==> src/rtl/ps2_key_decoder_pkg.sv <==
// Shared PS/2 decode constants: prefix bytes, prefix-FSM state type and the
// default {ext, code} key map (up, down, left, right, space).
package ps2_pkg;

  localparam logic [7:0] PS2_EXT = 8'hE0;
  localparam logic [7:0] PS2_BRK = 8'hF0;

  typedef enum logic [1:0] {
    ST_IDLE,
    ST_EXT,
    ST_BRK,
    ST_EXT_BRK
  } ps2_state_e;

  localparam logic [8:0] PS2_KEY_UP    = 9'h175;
  localparam logic [8:0] PS2_KEY_DOWN  = 9'h172;
  localparam logic [8:0] PS2_KEY_LEFT  = 9'h16B;
  localparam logic [8:0] PS2_KEY_RIGHT = 9'h174;
  localparam logic [8:0] PS2_KEY_SPACE = 9'h029;

  // Slice 0 sits in the LSBs, so key 0 is "up" and key 4 is "space".
  localparam logic [44:0] PS2_DEFAULT_KEYS =
    {PS2_KEY_SPACE, PS2_KEY_RIGHT, PS2_KEY_LEFT, PS2_KEY_DOWN, PS2_KEY_UP};

endpackage

==> src/rtl/ps2_key_decoder_if.sv <==
// Byte stream in from the PS/2 controller, per-key events out to game logic.
// master = byte source / event consumer, slave = the decoder.
interface ps2_key_decoder_if #(
  parameter int NUM_KEYS = 5
);

  logic [7:0]          ps2_key_data;
  logic                ps2_key_pressed;
  logic [NUM_KEYS-1:0] key_held;
  logic [NUM_KEYS-1:0] key_pulse;
  logic [NUM_KEYS-1:0] key_release;
  logic [8:0]          last_code;
  logic                code_valid;

  modport master (
    output ps2_key_data, ps2_key_pressed,
    input  key_held, key_pulse, key_release, last_code, code_valid
  );

  modport slave (
    input  ps2_key_data, ps2_key_pressed,
    output key_held, key_pulse, key_release, last_code, code_valid
  );

endinterface

==> src/rtl/ps2_key_decoder_channel.sv <==
// One tracked key: held flag, press/release pulses and, with PS2_KEY_REPEAT_EN
// defined, an auto-repeat counter; otherwise a press produces a single pulse.
module ps2_key_channel #(
  parameter int CNT_W         = 32,
  parameter int REPEAT_DELAY  = 25_000_000,
  parameter int REPEAT_PERIOD = 5_000_000
) (
  input  logic clk,
  input  logic rst_n,
  input  logic make_i,
  input  logic break_i,
  output logic held_o,
  output logic pulse_o,
  output logic release_o
);

  logic held_q, pulse_q, release_q;

`ifdef PS2_KEY_REPEAT_EN
  logic [CNT_W-1:0] cnt_q;

  // Counter holds cycles left until the next repeat; reaching 1 fires it.
  always_ff @(posedge clk or negedge rst_n) begin
    if (!rst_n) begin
      held_q    <= 1'b0;
      pulse_q   <= 1'b0;
      release_q <= 1'b0;
      cnt_q     <= '0;
    end else begin
      pulse_q   <= 1'b0;
      release_q <= 1'b0;
      if (break_i) begin
        // Break outranks a repeat expiring on the same cycle.
        release_q <= held_q;
        held_q    <= 1'b0;
        cnt_q     <= '0;
      end else if (make_i && !held_q) begin
        held_q  <= 1'b1;
        pulse_q <= 1'b1;
        cnt_q   <= CNT_W'(REPEAT_DELAY);
      end else if (held_q) begin
        if (cnt_q == CNT_W'(1)) begin
          pulse_q <= 1'b1;
          cnt_q   <= CNT_W'(REPEAT_PERIOD);
        end else begin
          cnt_q <= cnt_q - CNT_W'(1);
        end
      end
    end
  end
`else
  always_ff @(posedge clk or negedge rst_n) begin
    if (!rst_n) begin
      held_q    <= 1'b0;
      pulse_q   <= 1'b0;
      release_q <= 1'b0;
    end else begin
      pulse_q   <= make_i && !held_q;
      release_q <= break_i && held_q;
      if (break_i) begin
        held_q <= 1'b0;
      end else if (make_i) begin
        held_q <= 1'b1;
      end
    end
  end
`endif

  assign held_o    = held_q;
  assign pulse_o   = pulse_q;
  assign release_o = release_q;

endmodule

==> src/rtl/ps2_key_decoder.sv <==
// PS/2 scan-code decoder: E0/F0 prefix FSM, key-code matcher and one
// ps2_key_channel per key. Optional auto-repeat: define PS2_KEY_REPEAT_EN.
module ps2_key_decoder
  import ps2_pkg::*;
#(
  parameter int                    NUM_KEYS      = 5,
  parameter logic [9*NUM_KEYS-1:0] KEY_CODES     = PS2_DEFAULT_KEYS,
  parameter int                    REPEAT_DELAY  = 25_000_000,
  parameter int                    REPEAT_PERIOD = 5_000_000,
  parameter int                    CNT_W         = 32
) (
  input logic               inclock,
  input logic               resetn,
  ps2_key_decoder_if.slave  bus
);

  ps2_state_e state_q, state_d;
  logic [8:0] last_code_q;
  logic       code_valid_q;
  logic       done, is_ext, is_brk;
  logic [8:0] code_d;
  logic [7:0] data;

  assign data = bus.ps2_key_data;

  always_comb begin
    // NOTE: every signal driven here gets a default first, so no path can
    // leave one unassigned and infer a latch.
    state_d = state_q;
    done    = 1'b0;
    is_ext  = 1'b0;
    is_brk  = 1'b0;
    if (bus.ps2_key_pressed) begin
      unique case (state_q)
        ST_IDLE: begin
          if (data == PS2_EXT)      state_d = ST_EXT;
          else if (data == PS2_BRK) state_d = ST_BRK;
          else                      done = 1'b1;
        end
        ST_EXT: begin
          is_ext = 1'b1;
          if (data == PS2_BRK)      state_d = ST_EXT_BRK;
          else if (data != PS2_EXT) done = 1'b1;
        end
        ST_BRK: begin
          is_brk = 1'b1;
          if (data == PS2_EXT)      state_d = ST_EXT_BRK;
          else if (data != PS2_BRK) done = 1'b1;
        end
        ST_EXT_BRK: begin
          is_ext = 1'b1;
          is_brk = 1'b1;
          if (data != PS2_EXT && data != PS2_BRK) done = 1'b1;
        end
        default: state_d = ST_IDLE;
      endcase
      if (done) state_d = ST_IDLE;
    end
  end

  assign code_d = {is_ext, data};

  always_ff @(posedge inclock or negedge resetn) begin
    if (!resetn) begin
      state_q      <= ST_IDLE;
      last_code_q  <= '0;
      code_valid_q <= 1'b0;
    end else begin
      // NOTE: non-blocking assignments keep every register sampling the
      // pre-edge values, independent of statement order.
      state_q      <= state_d;
      code_valid_q <= done;
      if (done) last_code_q <= code_d;
    end
  end

  logic [NUM_KEYS-1:0] held_w, pulse_w, release_w;

  // Duplicate slices simply make several channels see the same hit.
  for (genvar k = 0; k < NUM_KEYS; k++) begin : g_key
    logic hit;
    assign hit = done && (KEY_CODES[9*k +: 9] == code_d);

    ps2_key_channel #(
      .CNT_W         (CNT_W),
      .REPEAT_DELAY  (REPEAT_DELAY),
      .REPEAT_PERIOD (REPEAT_PERIOD)
    ) u_chan (
      .clk       (inclock),
      .rst_n     (resetn),
      .make_i    (hit && !is_brk),
      .break_i   (hit && is_brk),
      .held_o    (held_w[k]),
      .pulse_o   (pulse_w[k]),
      .release_o (release_w[k])
    );
  end

  assign bus.key_held    = held_w;
  assign bus.key_pulse   = pulse_w;
  assign bus.key_release = release_w;
  assign bus.last_code   = last_code_q;
  assign bus.code_valid  = code_valid_q;

endmodule

==> src/flat_wrapper.sv <==
// flat-port wrapper written by rule: the top's interface ports become plain ports
module ps2_key_decoder_flat import ps2_pkg::*;
#(
  parameter int                    NUM_KEYS      = 5,
  parameter logic [9*NUM_KEYS-1:0] KEY_CODES     = PS2_DEFAULT_KEYS,
  parameter int                    REPEAT_DELAY  = 25_000_000,
  parameter int                    REPEAT_PERIOD = 5_000_000,
  parameter int                    CNT_W         = 32
)
  (inclock, resetn, bus_ps2_key_data, bus_ps2_key_pressed, bus_key_held, bus_key_pulse, bus_key_release, bus_last_code, bus_code_valid);
  ps2_key_decoder_if #(.NUM_KEYS(NUM_KEYS)) bus_i ();
  input logic inclock;
  input logic resetn;
  input wire logic [$bits(bus_i.ps2_key_data)-1:0] bus_ps2_key_data;
  input wire logic [$bits(bus_i.ps2_key_pressed)-1:0] bus_ps2_key_pressed;
  output wire logic [$bits(bus_i.key_held)-1:0] bus_key_held;
  output wire logic [$bits(bus_i.key_pulse)-1:0] bus_key_pulse;
  output wire logic [$bits(bus_i.key_release)-1:0] bus_key_release;
  output wire logic [$bits(bus_i.last_code)-1:0] bus_last_code;
  output wire logic [$bits(bus_i.code_valid)-1:0] bus_code_valid;
  assign bus_i.ps2_key_data = bus_ps2_key_data;
  assign bus_i.ps2_key_pressed = bus_ps2_key_pressed;
  assign bus_key_held = bus_i.key_held;
  assign bus_key_pulse = bus_i.key_pulse;
  assign bus_key_release = bus_i.key_release;
  assign bus_last_code = bus_i.last_code;
  assign bus_code_valid = bus_i.code_valid;
  ps2_key_decoder #(.NUM_KEYS(NUM_KEYS), .KEY_CODES(KEY_CODES), .REPEAT_DELAY(REPEAT_DELAY), .REPEAT_PERIOD(REPEAT_PERIOD), .CNT_W(CNT_W)) u_core (.inclock(inclock), .resetn(resetn), .bus(bus_i));
endmodule
==> config.mk <==
export PLATFORM = ihp-sg13g2
export DESIGN_NAME = ps2_key_decoder_flat
export DESIGN_NICKNAME = d
export VERILOG_FILES = /design/src/rtl/ps2_key_decoder_pkg.sv /design/src/rtl/ps2_key_decoder_if.sv /design/src/rtl/ps2_key_decoder_channel.sv /design/src/rtl/ps2_key_decoder.sv /design/src/flat_wrapper.sv
export SDC_FILE = /design/constraint.sdc
export NUM_CORES = 1
export LEC_CHECK = 0
export BUFFER_PORTS_ARGS = -buffer_cell sg13g2_buf_2
export CORE_UTILIZATION = 29
export CTS_BUF_LIST = sg13g2_buf_2
export DETAILED_ROUTE_END_ITERATION = 16
export HOLD_SLACK_MARGIN = 0.02
export SETUP_SLACK_MARGIN = 0.5
export SLEW_MARGIN = 10
export SYNTH_ARGS = -nofsm -noshare
export SYNTH_HDL_FRONTEND = slang
export SYNTH_SLANG_ARGS = --single-unit
==> constraint.sdc <==
create_clock -name inclock -period 0.9 [get_ports inclock]
set_input_delay 0.225 -clock inclock [delete_from_list [all_inputs] [get_ports inclock]]
set_output_delay 0.225 -clock inclock [all_outputs]
set_load 0.01 [all_outputs]
Word level (Yosys, flattened, before mapping). Cells that the tools add are included.

Equal/unequal tests: 15. Multiplexer cells: 30. Reduce and logical (&&, ||, !) cells: 42.

Operator list (number): equality test 9 bit (first input constant) (4); logical AND 1 bit (26); 2-to-1 mux 1 bit (23); equality test 8 bit (second input constant) (2); != test 8 bit (second input constant) (2); 2-to-1 mux 2 bit (5); nonzero test 2 bit (5); equality test 6 x 9 -> 1 bit (first input constant) (1); zero test 1 bit (6); != test 3 x 1 -> 1 bit (second input constant) (2); one-hot mux 2 bit (3 select lines) (1); AND reduction 5 bit (1); equality test 2 bit (second input constant) (2); != test 4 x 1 -> 1 bit (second input constant) (1); one-hot mux 1 bit (4 select lines) (1); nonzero test 4 bit (1); OR reduction 2 bit (2); equality test 2 x 1 -> 1 bit (second input constant) (1); zero test 2 bit (1).

Flip-flop bits (word level): 27. Input port bits: 11. Output and inout bits: 25. Logic and storage cells: 105.

Depth between registers and ports, before layout. Gate-level depths: netlist (run 1).

Word-level depth: 10. Gate-level depth with buffers: 6. Depth with buffers taken out: 5.

Cells and area by module. From an unflattened synthesis (run 1), not the netlist that was laid out.

Cell total of the unflattened synthesis: 109. Area, all modules: 2104.7 um^2.

By module, submodules not included: ps2_key_decoder (times used 1, cells an instance 74, area each 1152.1 um^2, seq. area each 587.9 um^2); ps2_key_channel (times used 5, cells an instance 7, area each 190.5 um^2, seq. area each 147.0 um^2).

Least setup slack after synthesis (run 1). Ideal clock, no wire load.

Path type: input-to-reg. Start point: in bus_ps2_key_data[7]. End point: reg u_core.g_key[3].u_chan.held_q. Setup time: 0.122 ns. Arrival time: 0.804 ns. Data required time: 0.778 ns. Path slack: -0.026 ns. Stages on the path: 4. Buffers on the path: 0. Path through: nand3b_1 > nor3_2 > and4_1 > mux2_1.

Cells in the longest elaborated chain, start to end: 9. Elaborated cells on any way between the ends: 21. Classes of those cells: eq/ne (5); mux (11); reduce/logical (5).

Ends and longest elaborated chain: from (decl) (RTL line flat_wrapper.sv:14) `input wire logic [$bits(bus_i.ps2_key_data)-1:0] bus_ps2_key_data;`; != test 8 bit (tied with other cells) (RTL line ps2_key_decoder.sv:48, ps2_key_decoder.sv:53); 2-to-1 mux 1 bit (tied with other cells) (RTL line ps2_key_decoder.sv:48) `else if (data != PS2_BRK) done = 1'b1;`; 2-to-1 mux 1 bit, on equally long branches; one-hot mux 1 bit (4 select lines) (RTL line ps2_key_decoder.sv:34) `unique case (state_q)`; 2-to-1 mux 1 bit (2 in a row) (RTL line ps2_key_decoder.sv:33) `if (bus.ps2_key_pressed) begin`; logical AND 1 bit * (RTL line ps2_key_decoder.sv:82) `assign hit = done && (KEY_CODES[9*k +: 9] == code_d);`; logical AND 1 bit, on equally long branches (RTL line ps2_key_decoder.sv:92, ps2_key_decoder.sv:91); 2-to-1 mux 1 bit / nonzero test 2 bit (equally long branches); to (signal assigned) (RTL line ps2_key_decoder_channel.sv:54) `held_q <= 1'b0;`; to (signal assigned) (RTL line ps2_key_decoder_channel.sv:61) `held_q <= 1'b0;`; to (signal assigned) (RTL line ps2_key_decoder_channel.sv:63) `held_q <= 1'b1;`; to (decl) (RTL line ps2_key_decoder_channel.sv:17) `logic held_q, pulse_q, release_q;`.

Every way passes the cells marked *; elsewhere a longest branch is shown, timed or not. The select of a mux whose other input is x is not followed. A chain may end at the register's enable or synchronous reset.

Final worst setup path (run 1).
Start point: reg u_core.state_q[0]. End point: reg u_core.g_key[4].u_chan.held_q.

Cells in the longest elaborated chain, start to end: 8. Elaborated cells on any way between the ends: 20. Classes of those cells: eq/ne (4); mux (8); reduce/logical (8).

Ends and longest elaborated chain: from (decl) (RTL line ps2_key_decoder.sv:17) `ps2_state_e state_q, state_d;`; from (signal assigned) (RTL line ps2_key_decoder.sv:71) `state_q <= state_d;`; equality test 2 x 1 -> 1 bit / equality test 2 bit (equally long branches) (RTL line ps2_key_decoder.sv:34); OR reduction 2 bit (no line); 2-to-1 mux 1 bit (RTL line ps2_key_decoder.sv:34); 2-to-1 mux 1 bit (RTL line ps2_key_decoder.sv:33); equality test 6 x 9 -> 1 bit (RTL line ps2_key_decoder.sv:82); logical AND 1 bit (RTL line ps2_key_decoder.sv:82); logical AND 1 bit, on equally long branches (RTL line ps2_key_decoder.sv:92, ps2_key_decoder.sv:91); 2-to-1 mux 1 bit / nonzero test 2 bit (equally long branches); to (signal assigned) (RTL line ps2_key_decoder_channel.sv:54); to (signal assigned) (RTL line ps2_key_decoder_channel.sv:61); to (signal assigned) (RTL line ps2_key_decoder_channel.sv:63); to (decl) (RTL line ps2_key_decoder_channel.sv:17).

Parallel ways exist; a longest one is shown, timed or not. The select of a mux whose other input is x is not followed.

==> impl_metrics.env, run 1 <==
export IMPL_outcome="complete, no violations"
export IMPL_die_w_um=120.4
export IMPL_grt_pass1_vias=946
export IMPL_drc=0
export IMPL_clock_latency_ns=0.21
export IMPL_grt_overflow_total=0
export IMPL_yosys_top_cells_area="dfrbpq_1, mux2_1, buf_1, nor3_1, and3_1"
export IMPL_nWellTaps=0
export IMPL_wl_per_cell_um=23.23
export IMPL_cpPeakStageDelay_ns=0.22
export IMPL_vias_per_cell=5.182
export IMPL_ys_seq_area_share_pct=62.52
export IMPL_rrSetupSlack_ns=0.02
export IMPL_htreeDepth=2
export IMPL_cpMaxStageDelayCell="dfrbpq_2"
export IMPL_hold_viol_final=0
export IMPL_routed_wl_mm=3.949
export IMPL_synth_area_per_cell_um2=20.54
export IMPL_drive_above_1_share_pct=47.65
export IMPL_ios=36
export IMPL_syn_area_um2=2116
export IMPL_grt_start_max_net_pins=9
export IMPL_crit_reg2reg_capture="u_core.g_key[4].u_chan.held_o"
export IMPL_slew_violations=0
export IMPL_first_pass_iters=4
export IMPL_initial_core_util_pct=29.94
export IMPL_yosys_warnings=1
export IMPL_coreArea_um2=7065
export IMPL_ys_flop_type="dfrbpq_1"
export IMPL_grt_usage_pct=3.891
export IMPL_hold_path_endpoint="u_core.bus.last_code[2]"
export IMPL_peakVddDrop_mv=5.087
export IMPL_ant_nets=0
export IMPL_min_period_ns=0.8809
export IMPL_synthCells=103
export IMPL_worstSetupEndpointType="register"
export IMPL_path_delay_family="buffers and inverters"
export IMPL_synth_comb_area_leader="simple AND/OR/NAND/NOR gates"
export IMPL_hold_path_class="input pin to register"
export IMPL_rr_startpoint="u_core.state_q[0]"
export IMPL_vias=881
export IMPL_fin_skew_ns=0.01151
export IMPL_syn_num_nets=114
export IMPL_ctsRootBufferMaster="buf_2"
export IMPL_period_share_pct=97.88
export IMPL_muxShareOfSynthArea_pct=11.15
export IMPL_synth_most_common_cell="dfrbpq_1"
export IMPL_cts_sinks=27
export IMPL_slew_headroom_pct=93.74
export IMPL_diodes=0
export IMPL_clock_path_buffers=2
export IMPL_routabilityCongestion=0.5076
export IMPL_fill_cells=432
export IMPL_placement_rows=22
export IMPL_synth_compound_area_share_pct=1.286
export IMPL_worstSetupPathType="register to register"
export IMPL_cts_tree="done"
export IMPL_leakagePower_uw=0.2677
export IMPL_yosysTopAreaCell="dfrbpq_1"
export IMPL_grt_first_pass_wirelength_mm=6.076
export IMPL_crit_buf_inv=3
export IMPL_synth_top_cell_area_share_pct=62.52
export IMPL_path_depth=6
export IMPL_ctsHoldBuffers=0
export IMPL_final_nets=180
export IMPL_synth_seq_cells=27
export IMPL_tightest_slew_ns=0.1571
export IMPL_crit_chain="buf_1 > buf_8 > nor3_2 > nand3b_1 > buf_4 > mux2_1"
export IMPL_synth_xor_area_share_pct=0
export IMPL_fin_setup_tns_ns=0
export IMPL_area_delta_synth_final_pct=50.60
export IMPL_cts_buffers=5
export IMPL_hpwl_mm=3.061
export IMPL_startpoint_type="register"
export IMPL_fmax_ghz=1.135
export IMPL_yosysUniqueCellTypes=18
export IMPL_die_area_um2=14500
export IMPL_r2r_cells=6
export IMPL_die_h_um=120.4
export IMPL_hp_start="bus_ps2_key_data[2]"
export IMPL_drv_fanout=0
export IMPL_min_path_cells=4
export IMPL_cap_violations=0
export IMPL_worstPathArrival_ns=0.98
export IMPL_finalSetupViolCount=0
export IMPL_cp_required_ns=1.00
export IMPL_synth_commonest_cells="dfrbpq_1, buf_1, mux2_1"
export IMPL_synthSimpleGateAreaFrac_pct=16.12
export IMPL_antenna_found_initial=0
export IMPL_whs_ns=0.2331
export IMPL_io_buffers=35
export IMPL_startpoint="u_core.state_q[0]"
export IMPL_power_density_nw_per_um2=754.5
export IMPL_rsz0062_at_grt="true"
export IMPL_dr_first_iter_drc_count=36
export IMPL_cp_max_fo=3
export IMPL_path_clk_slew_ns=0.08
[sequential cells by signal, summed over array words and instances (netlist names)]
register and count:
u_core.g_key.u_chan.held_o 5, u_core.g_key.u_chan.pulse_o 5, u_core.bus.code_valid 1, u_core.g_key.u_chan.release_o 5, u_core.bus.last_code 9, u_core.state_q 2
[power by group]
group          switching [uW]  internal [uW]
registers                25.9           1670
logic                     105            200
clock network             245            157
total                     376           2030
[stage by stage]
stage	std cells	setup slack, ns	total power, uW	utilization [%]	cell area, um2
2_1_floorplan	103	-0.008727	1798	-	2215
3_3_place_gp	147	-0.1321	1905	36.47	2576
3_5_place_dp	147	-0.1766	1910	36.47	2576
4_1_cts	168	0.00002465	2381	42.55	3006
5_1_grt	170	-0.06367	2493	45.10	3186
6_report	170	0.01912	2404	45.10	3186
[layer usage]
| metal | part of all wire [%] | global-route usage [%] | routed length, um | up-vias |
|---|---|---|---|---|
| Metal1 | - | - | - | 486 |
| Metal3 | 46 | 6.261 | 1805 | 9 |
| Metal5 | 0 | 0 | 0 | - |
| Metal4 | 1.2 | 0 | 48 | 0 |
| Metal2 | 53 | 9.700 | 2095 | 386 |
[worst register-to-register path, stage delays in order (launching register included)]
cell and delay (ns):
dfrbpq_2 0.22, buf_1 0.08, buf_8 0.08, nor3_2 0.07, nand3b_1 0.10, buf_4 0.10, mux2_1 0.13
[how the worst max path moves through the flow]
| stage | to | slack [ns] |
|---|---|---|
| 4_1_cts | u_core.g_key[0].u_chan.held_o | 0.00002 |
| 5_1_grt | u_core.g_key[1].u_chan.held_o | -0.06 |
| 3_5_place_dp | u_core.g_key[0].u_chan.held_o | -0.18 |
| 3_3_place_gp | u_core.g_key[1].u_chan.held_o | -0.13 |
| 2_1_floorplan | u_core.g_key[0].u_chan.held_o | -0.009 |
| 6_report | u_core.g_key[4].u_chan.held_o | 0.02 |
[final cells by class]
cell class,instances,area (um2),area share [%]
Sequential cell,27,1350,42.37
Timing Repair Buffer,76,1022,32.06
Inverter,9,79.83,2.506
Clock buffer,7,63.50,1.993
Multi-Input combinational cell,50,665.9,20.90
Clock inverter,1,5.443,0.1708
[placed cells by master (no fill, tap or decap), drive strengths merged]
cell type	count
a21oi	2
and2	4
and3	4
and4	2
buf	83
dfrbpq	27
inv	10
mux2	13
nand2	3
nand3b	3
nand4	2
nor2	6
nor2b	2
nor3	7
nor4	1
o21ai	1
[cell families after synthesis]
kind of cell,after synthesis
simple gates,34
flops,27
buf+inv,26
mux,13
compound gates,3
[what timing repair did]
item                       in CTS  in global routing
pin swaps                       2                  4
setup endpoints to repair      76                 52
setup buffers                  13                  2
resized for setup              32                 16
No activity file was read; power rests on OpenSTA's default activity.
==> run 2, diff against run 1 <==
- ABC_AREA: unset -> 1
==> impl_metrics.env, run 2 <==
export IMPL_cp_max_fo=4
export IMPL_die_area_um2=15240
export IMPL_slew_violations=0
export IMPL_fin_skew_ns=0.02216
export IMPL_synth_commonest_cells="nand2_1, dfrbpq_1, inv_1"
export IMPL_grt_overflow_total=0
export IMPL_slew_headroom_pct=93.05
export IMPL_p_clk_share_pct=17.7
export IMPL_io_buffers=35
export IMPL_regArea_um2=1352
export IMPL_die_w_um=123.5
export IMPL_cap_violations=0
export IMPL_worstSetupEndpointType="register"
export IMPL_p_seq_share_pct=70.1
export IMPL_tightest_slew_ns=0.1742
export IMPL_mostFrequentLayoutCell="buf_1"
export IMPL_fmax_ghz=1.095
export IMPL_post_place_cells=188
export IMPL_cts_sinks=27
export IMPL_routabilityCongestion=0.4893
export IMPL_path_clk_slew_ns=0.09
export IMPL_synth_area_per_cell_um2=15.87
export IMPL_hpwl_mm=3.395
export IMPL_fin_setup_tns_ns=-0.01346
export IMPL_yosys_top_cells_area="dfrbpq_1, nand2_1, buf_1, o21ai_1, nand3_1"
export IMPL_violations="negative setup slack"
export IMPL_dr_first_iter_drc_count=61
export IMPL_worstSetupPathType="register to register"
export IMPL_pwr_share_comb_pct=12.2
export IMPL_largest_reg_flops=9
export IMPL_cts_buffers=5
export IMPL_syn_area_um2=2270
export IMPL_peakVddDrop_mv=4.438
export IMPL_synthCells=143
export IMPL_layout_setup_ws_ns=-0.01346
export IMPL_initial_core_util_pct=29.72
export IMPL_min_period_ns=0.9135
export IMPL_final_nets=237
export IMPL_ant_nets=0
export IMPL_vias=1115
export IMPL_area_delta_synth_final_pct=55.56
export IMPL_fin_cells=227
export IMPL_syn_num_nets=154
export IMPL_yosysTopAreaCell="dfrbpq_1"
export IMPL_finalSetupViolCount=1
export IMPL_fill_cells=470
export IMPL_worstPathArrival_ns=1.01
export IMPL_ys_seq_area_share_pct=58.27
export IMPL_yosys_warnings=1
export IMPL_htreeDepth=2
export IMPL_drc=0
export IMPL_switching_power_uw=397.7
export IMPL_multi_input_area_um2=798.3
export IMPL_synth_most_common_cell="nand2_1"
export IMPL_drive_above_1_share_pct=47.58
export IMPL_yosysUniqueCellTypes=16
export IMPL_leakagePower_uw=0.2837
export IMPL_grt_first_pass_wirelength_mm=7.581
export IMPL_drv_fanout=0
export IMPL_placement_rows=23
export IMPL_p_int_uw=1982
export IMPL_post_place_ws_ns=-0.05969
export IMPL_grt_start_max_net_pins=9
export IMPL_outcome="finished with violations"
export IMPL_startpoint_type="register"
export IMPL_layout_common_cells="buf_1, buf_2, buf_8, nand2_2, nand2_1"
export IMPL_coreArea_um2=7637
export IMPL_wl_per_cell_um=21.74
export IMPL_grt_usage_pct=4.500
export IMPL_routed_wl_mm=4.935
export IMPL_cts_tree="done"
export IMPL_synth_seq_cells=27
export IMPL_ctsRootBufferMaster="buf_2"
export IMPL_first_pass_iters=4
export IMPL_power_density_nw_per_um2=674.1
export IMPL_antenna_found_initial=0
export IMPL_hold_viol_final=0
export IMPL_die_h_um=123.5
export IMPL_swShare_pct=16.71
export IMPL_power_uw=2380
export IMPL_rsz0062_at_grt="true"
export IMPL_cp_required_ns=1.00
export IMPL_synth_top_cell_area_share_pct=58.27
export IMPL_period_share_pct=101.5
export IMPL_ys_flop_type="dfrbpq_1"
export IMPL_clock_latency_ns=0.23
export IMPL_ios=36
export IMPL_hold_path_class="input pin to register"
export IMPL_diodes=0
export IMPL_vias_per_cell=4.912
export IMPL_grt_pass1_vias=1253
export IMPL_clock_path_buffers=2
export IMPL_nWellTaps=0
run 2: changes by cell type after synthesis, sizes merged, moves of 3 or more:
| cell | previous run | this run |
|---|---|---|
| nor2 | 6 | 10 |
| nand3b | 3 | 0 |
| mux2 | 13 | 0 |
| nand2 | 3 | 36 |
| and3 | 4 | 0 |
| and2 | 4 | 0 |
| o21ai | 1 | 12 |
| nand3 | 0 | 10 |
| nor3 | 7 | 11 |
| inv | 9 | 18 |
run 2: metal layers:
metal | wire (um) | track usage (%) | up-vias | share of wire [%]
Metal4 | 22 | 0 | 0 | 0.45
Metal2 | 2882 | 11.64 | 480 | 58
Metal5 | 0 | 0 | - | 0
Metal3 | 2030 | 6.956 | 8 | 41
Metal1 | - | - | 627 | -
run 2: what timing repair did:
item / in CTS / in global routing
gates resized for setup: 37 / 21
endpoints found under the setup margin: 75 / 52
pin swaps: 11 / 12
gates cloned: 0 / 0
hold buffers: 0 / 0
setup buffers: 21 / 10
run 2: final cells by class:
| type | count | share of cell area (%) |
|---|---|---|
| clock buffer | 7 | 1.799 |
| clock inverter | 1 | 0.1542 |
| inverter | 18 | 4.060 |
| multi-input combinational | 82 | 22.61 |
| sequential | 27 | 38.28 |
| timing repair buffer | 92 | 33.09 |
run 2: kinds of logic (layout without fill, tap and decap cells):
family | Yosys count | in the layout | share of synthesized area (%)
AND/OR/NAND/NOR | 68 | 68 | 25.26
XOR/XNOR | 1 | 1 | 0.6395
flip-flops | 27 | 27 | 58.27
buffers and inverters | 34 | 118 | 10.63
AO/OA/AOI/OAI | 13 | 13 | 5.196
run 2: metrics by stage:
stage | cell area (um2) | hold WS, ns | util, %
after detailed placement | 2745 | 0.2649 | 35.95
final | 3531 | 0.1437 | 46.23
after global routing | 3531 | 0.1273 | 46.23
after floorplan | 2371 | 0.2459 | -
after global placement | 2745 | 0.2525 | 35.95
after CTS | 3299 | 0.1492 | 43.19
run 2: final timing paths:
| path | from | endpoint | slack [ns] | depth (start not counted) |
|---|---|---|---|---|
| worst max-delay path | u_core.state_q[0] | u_core.g_key[3].u_chan.held_o | -0.01 | 5 |
| worst min-delay path | bus_ps2_key_data[3] | u_core.bus.last_code[3] | 0.14 | 3 |
| worst max register to register | u_core.state_q[0] | u_core.g_key[3].u_chan.held_o | -0.01 | 5 |
| worst min register to register | u_core.bus.last_code[8] | u_core.bus.last_code[8] | 0.32 | 2 |
| max in group asynchronous | resetn | u_core.bus.last_code[1] | 0.51 | 2 |
| min in group asynchronous | resetn | u_core.state_q[0] | 0.21 | 1 |
run 2: critical path, stage by stage, from the launching register on:
cell and delay [ns]:
dfrbpq_2 0.22, nand2_2 0.06, nor3_2 0.11, nand3_1 0.20
buf_1 0.12, o21ai_1 0.07
run 2: power by group through the flow:
stage / Clock (uW) / Combinational (uW) / Sequential (uW)
6_report: 422 / 289 / 1670
5_1_grt: 491 / 313 / 1660
4_1_cts: 431 / 260 / 1670
3_5_place_dp: 0 / 171 / 1700
3_3_place_gp: 0 / 168 / 1700
2_1_floorplan: 0 / 56.3 / 1710
==> run 3, diff against run 2 <==
- CAP_MARGIN: unset -> 20
- clock period: 0.9 -> 0.8 ns (I/O delays scaled with it)
==> impl_metrics.env, run 3 (synthesis gave the netlist of run 2 again) <==
export IMPL_path_clk_slew_ns=0.08
export IMPL_slew_violations=0
export IMPL_fmax_ghz=1.225
export IMPL_startpoint_type="register"
export IMPL_io_buffers=35
export IMPL_die_w_um=123.5
export IMPL_tightest_slew_ns=0.1388
export IMPL_drv_fanout=0
export IMPL_routabilityCongestion=0.4896
export IMPL_swShare_pct=16.37
export IMPL_post_place_ws_ns=-0.1529
export IMPL_drc=0
export IMPL_switching_power_uw=441.6
export IMPL_mostFrequentLayoutCell="buf_1"
export IMPL_grt_pass1_vias=1148
export IMPL_die_h_um=123.5
export IMPL_fill_cells=451
export IMPL_p_clk_share_pct=17.2
export IMPL_hold_viol_final=0
export IMPL_final_nets=241
export IMPL_hold_path_class="input pin to asynchronous set/reset pin"
export IMPL_largest_reg_flops=9
export IMPL_clock_latency_ns=0.21
export IMPL_grt_first_pass_wirelength_mm=7.300
export IMPL_dr_first_iter_drc_count=60
export IMPL_diodes=0
export IMPL_ctsHoldBuffers=0
export IMPL_nWellTaps=0
export IMPL_cp_required_ns=0.86
export IMPL_grt_overflow_total=0
export IMPL_area_delta_synth_final_pct=62.43
export IMPL_grt_usage_pct=4.270
export IMPL_fin_skew_ns=0.01190
export IMPL_ant_nets=0
export IMPL_violations="negative setup slack"
export IMPL_p_seq_share_pct=69.7
export IMPL_first_pass_iters=4
export IMPL_power_uw=2697
export IMPL_cts_buffers=5
export IMPL_pwr_share_comb_pct=13.1
export IMPL_rsz0062_at_grt="true"
export IMPL_leakagePower_uw=0.2791
export IMPL_outcome="finished with violations"
export IMPL_period_share_pct=102.0
export IMPL_finalSetupViolCount=1
export IMPL_cts_tree="done"
export IMPL_peakVddDrop_mv=6.060
export IMPL_cap_violations=0
export IMPL_placement_rows=23
export IMPL_worstSetupEndpointType="register"
export IMPL_vias_per_cell=4.944
export IMPL_die_area_um2=15240
export IMPL_ios=36
export IMPL_routed_wl_mm=4.818
export IMPL_cts_sinks=27
export IMPL_rrSetupSlack_ns=-0.02
export IMPL_htreeDepth=2
export IMPL_clock_path_buffers=2
export IMPL_layout_setup_ws_ns=-0.01637
export IMPL_layout_common_cells="buf_1, buf_2, buf_8, nand2_2, nand2_1"
export IMPL_power_density_nw_per_um2=731.6
export IMPL_cp_max_fo=4
export IMPL_ctsRootBufferMaster="buf_2"
export IMPL_worstSetupPathType="register to register"
export IMPL_min_period_ns=0.8164
export IMPL_worstPathArrival_ns=0.88
export IMPL_coreArea_um2=7637
export IMPL_antenna_found_initial=0
export IMPL_initial_core_util_pct=29.72
export IMPL_vias=1142
export IMPL_p_int_uw=2256
export IMPL_slew_headroom_pct=94.46
export IMPL_wl_per_cell_um=20.86
export IMPL_drive_above_1_share_pct=50.65
export IMPL_grt_start_max_net_pins=9
export IMPL_hpwl_mm=3.550
==> run 3: per-stage QoR <==
stage | setup TNS (ns) | hold WS (ns) | instances | area, um2 | util (%)
4_1_cts | -0.003820 | 0.1559 | 222 | 3475 | 45.50
6_report | -0.01637 | 0.1640 | 231 | 3687 | 48.28
3_3_place_gp | -2.950 | 0.2570 | 199 | 2836 | 37.13
5_1_grt | -0.4294 | 0.1362 | 231 | 3687 | 48.28
2_1_floorplan | 0 | 0.2459 | 143 | 2371 | -
3_5_place_dp | -3.128 | 0.2630 | 199 | 2836 | 37.13
==> run 3: path summary, 6_finish.rpt <==
kind                                         start                             end  cells past startpoint
max                              u_core.state_q[0]  u_core.g_key[3].u_chan.pulse_o                      5
min                                         resetn               u_core.state_q[0]                      1
max reg2reg                      u_core.state_q[0]  u_core.g_key[3].u_chan.pulse_o                      5
min reg2reg                u_core.bus.last_code[6]         u_core.bus.last_code[6]                      2
max in group asynchronous                   resetn  u_core.g_key[2].u_chan.pulse_o                      2
min in group inclock           bus_ps2_key_data[7]         u_core.bus.last_code[7]                      4
==> run 3: power by group through the flow <==
| stage | Clock (uW) | Combinational (uW) | Sequential, uW |
|---|---|---|---|
| after floorplan | 0 | 63.3 | 1920 |
| final | 465 | 354 | 1880 |
| after global routing | 526 | 381 | 1880 |
| after global placement | 0 | 199 | 1910 |
| after CTS | 478 | 323 | 1880 |
| after detailed placement | 0 | 202 | 1910 |
==> run 3: area by class of cell <==
| type | count | area [um2] | area share, % |
|---|---|---|---|
| multi-input combinational | 82 | 831.0 | 22.54 |
| timing repair buffer | 96 | 1294 | 35.09 |
| clock buffer | 7 | 63.50 | 1.722 |
| clock inverter | 1 | 5.443 | 0.1476 |
| sequential | 27 | 1350 | 36.61 |
| inverter | 18 | 143.3 | 3.888 |
==> run 3: timing repair <==
item,CTS,global route
pin swaps,10,12
endpoints found under the setup margin,77,52
cloned,0,0
endpoints found under the hold margin,0,0
setup buffers,15,9
gates resized for setup,45,23
==> run 3: worst max-delay path, cell delays in order, from the launching register on <==
cell and delay (ns):
dfrbpq_2 0.21, nand2_2 0.06, nor3_2 0.10, nand3_1 0.10, buf_4 0.10, nor3_1 0.10
==> run 3: per-layer routing <==
metal | vias to the layer above | wire (um) | GRT usage, %
Metal5 | - | 0 | 0
Metal4 | 0 | 64 | 0
Metal3 | 19 | 2026 | 6.612
Metal2 | 487 | 2727 | 11.03
Metal1 | 636 | - | -
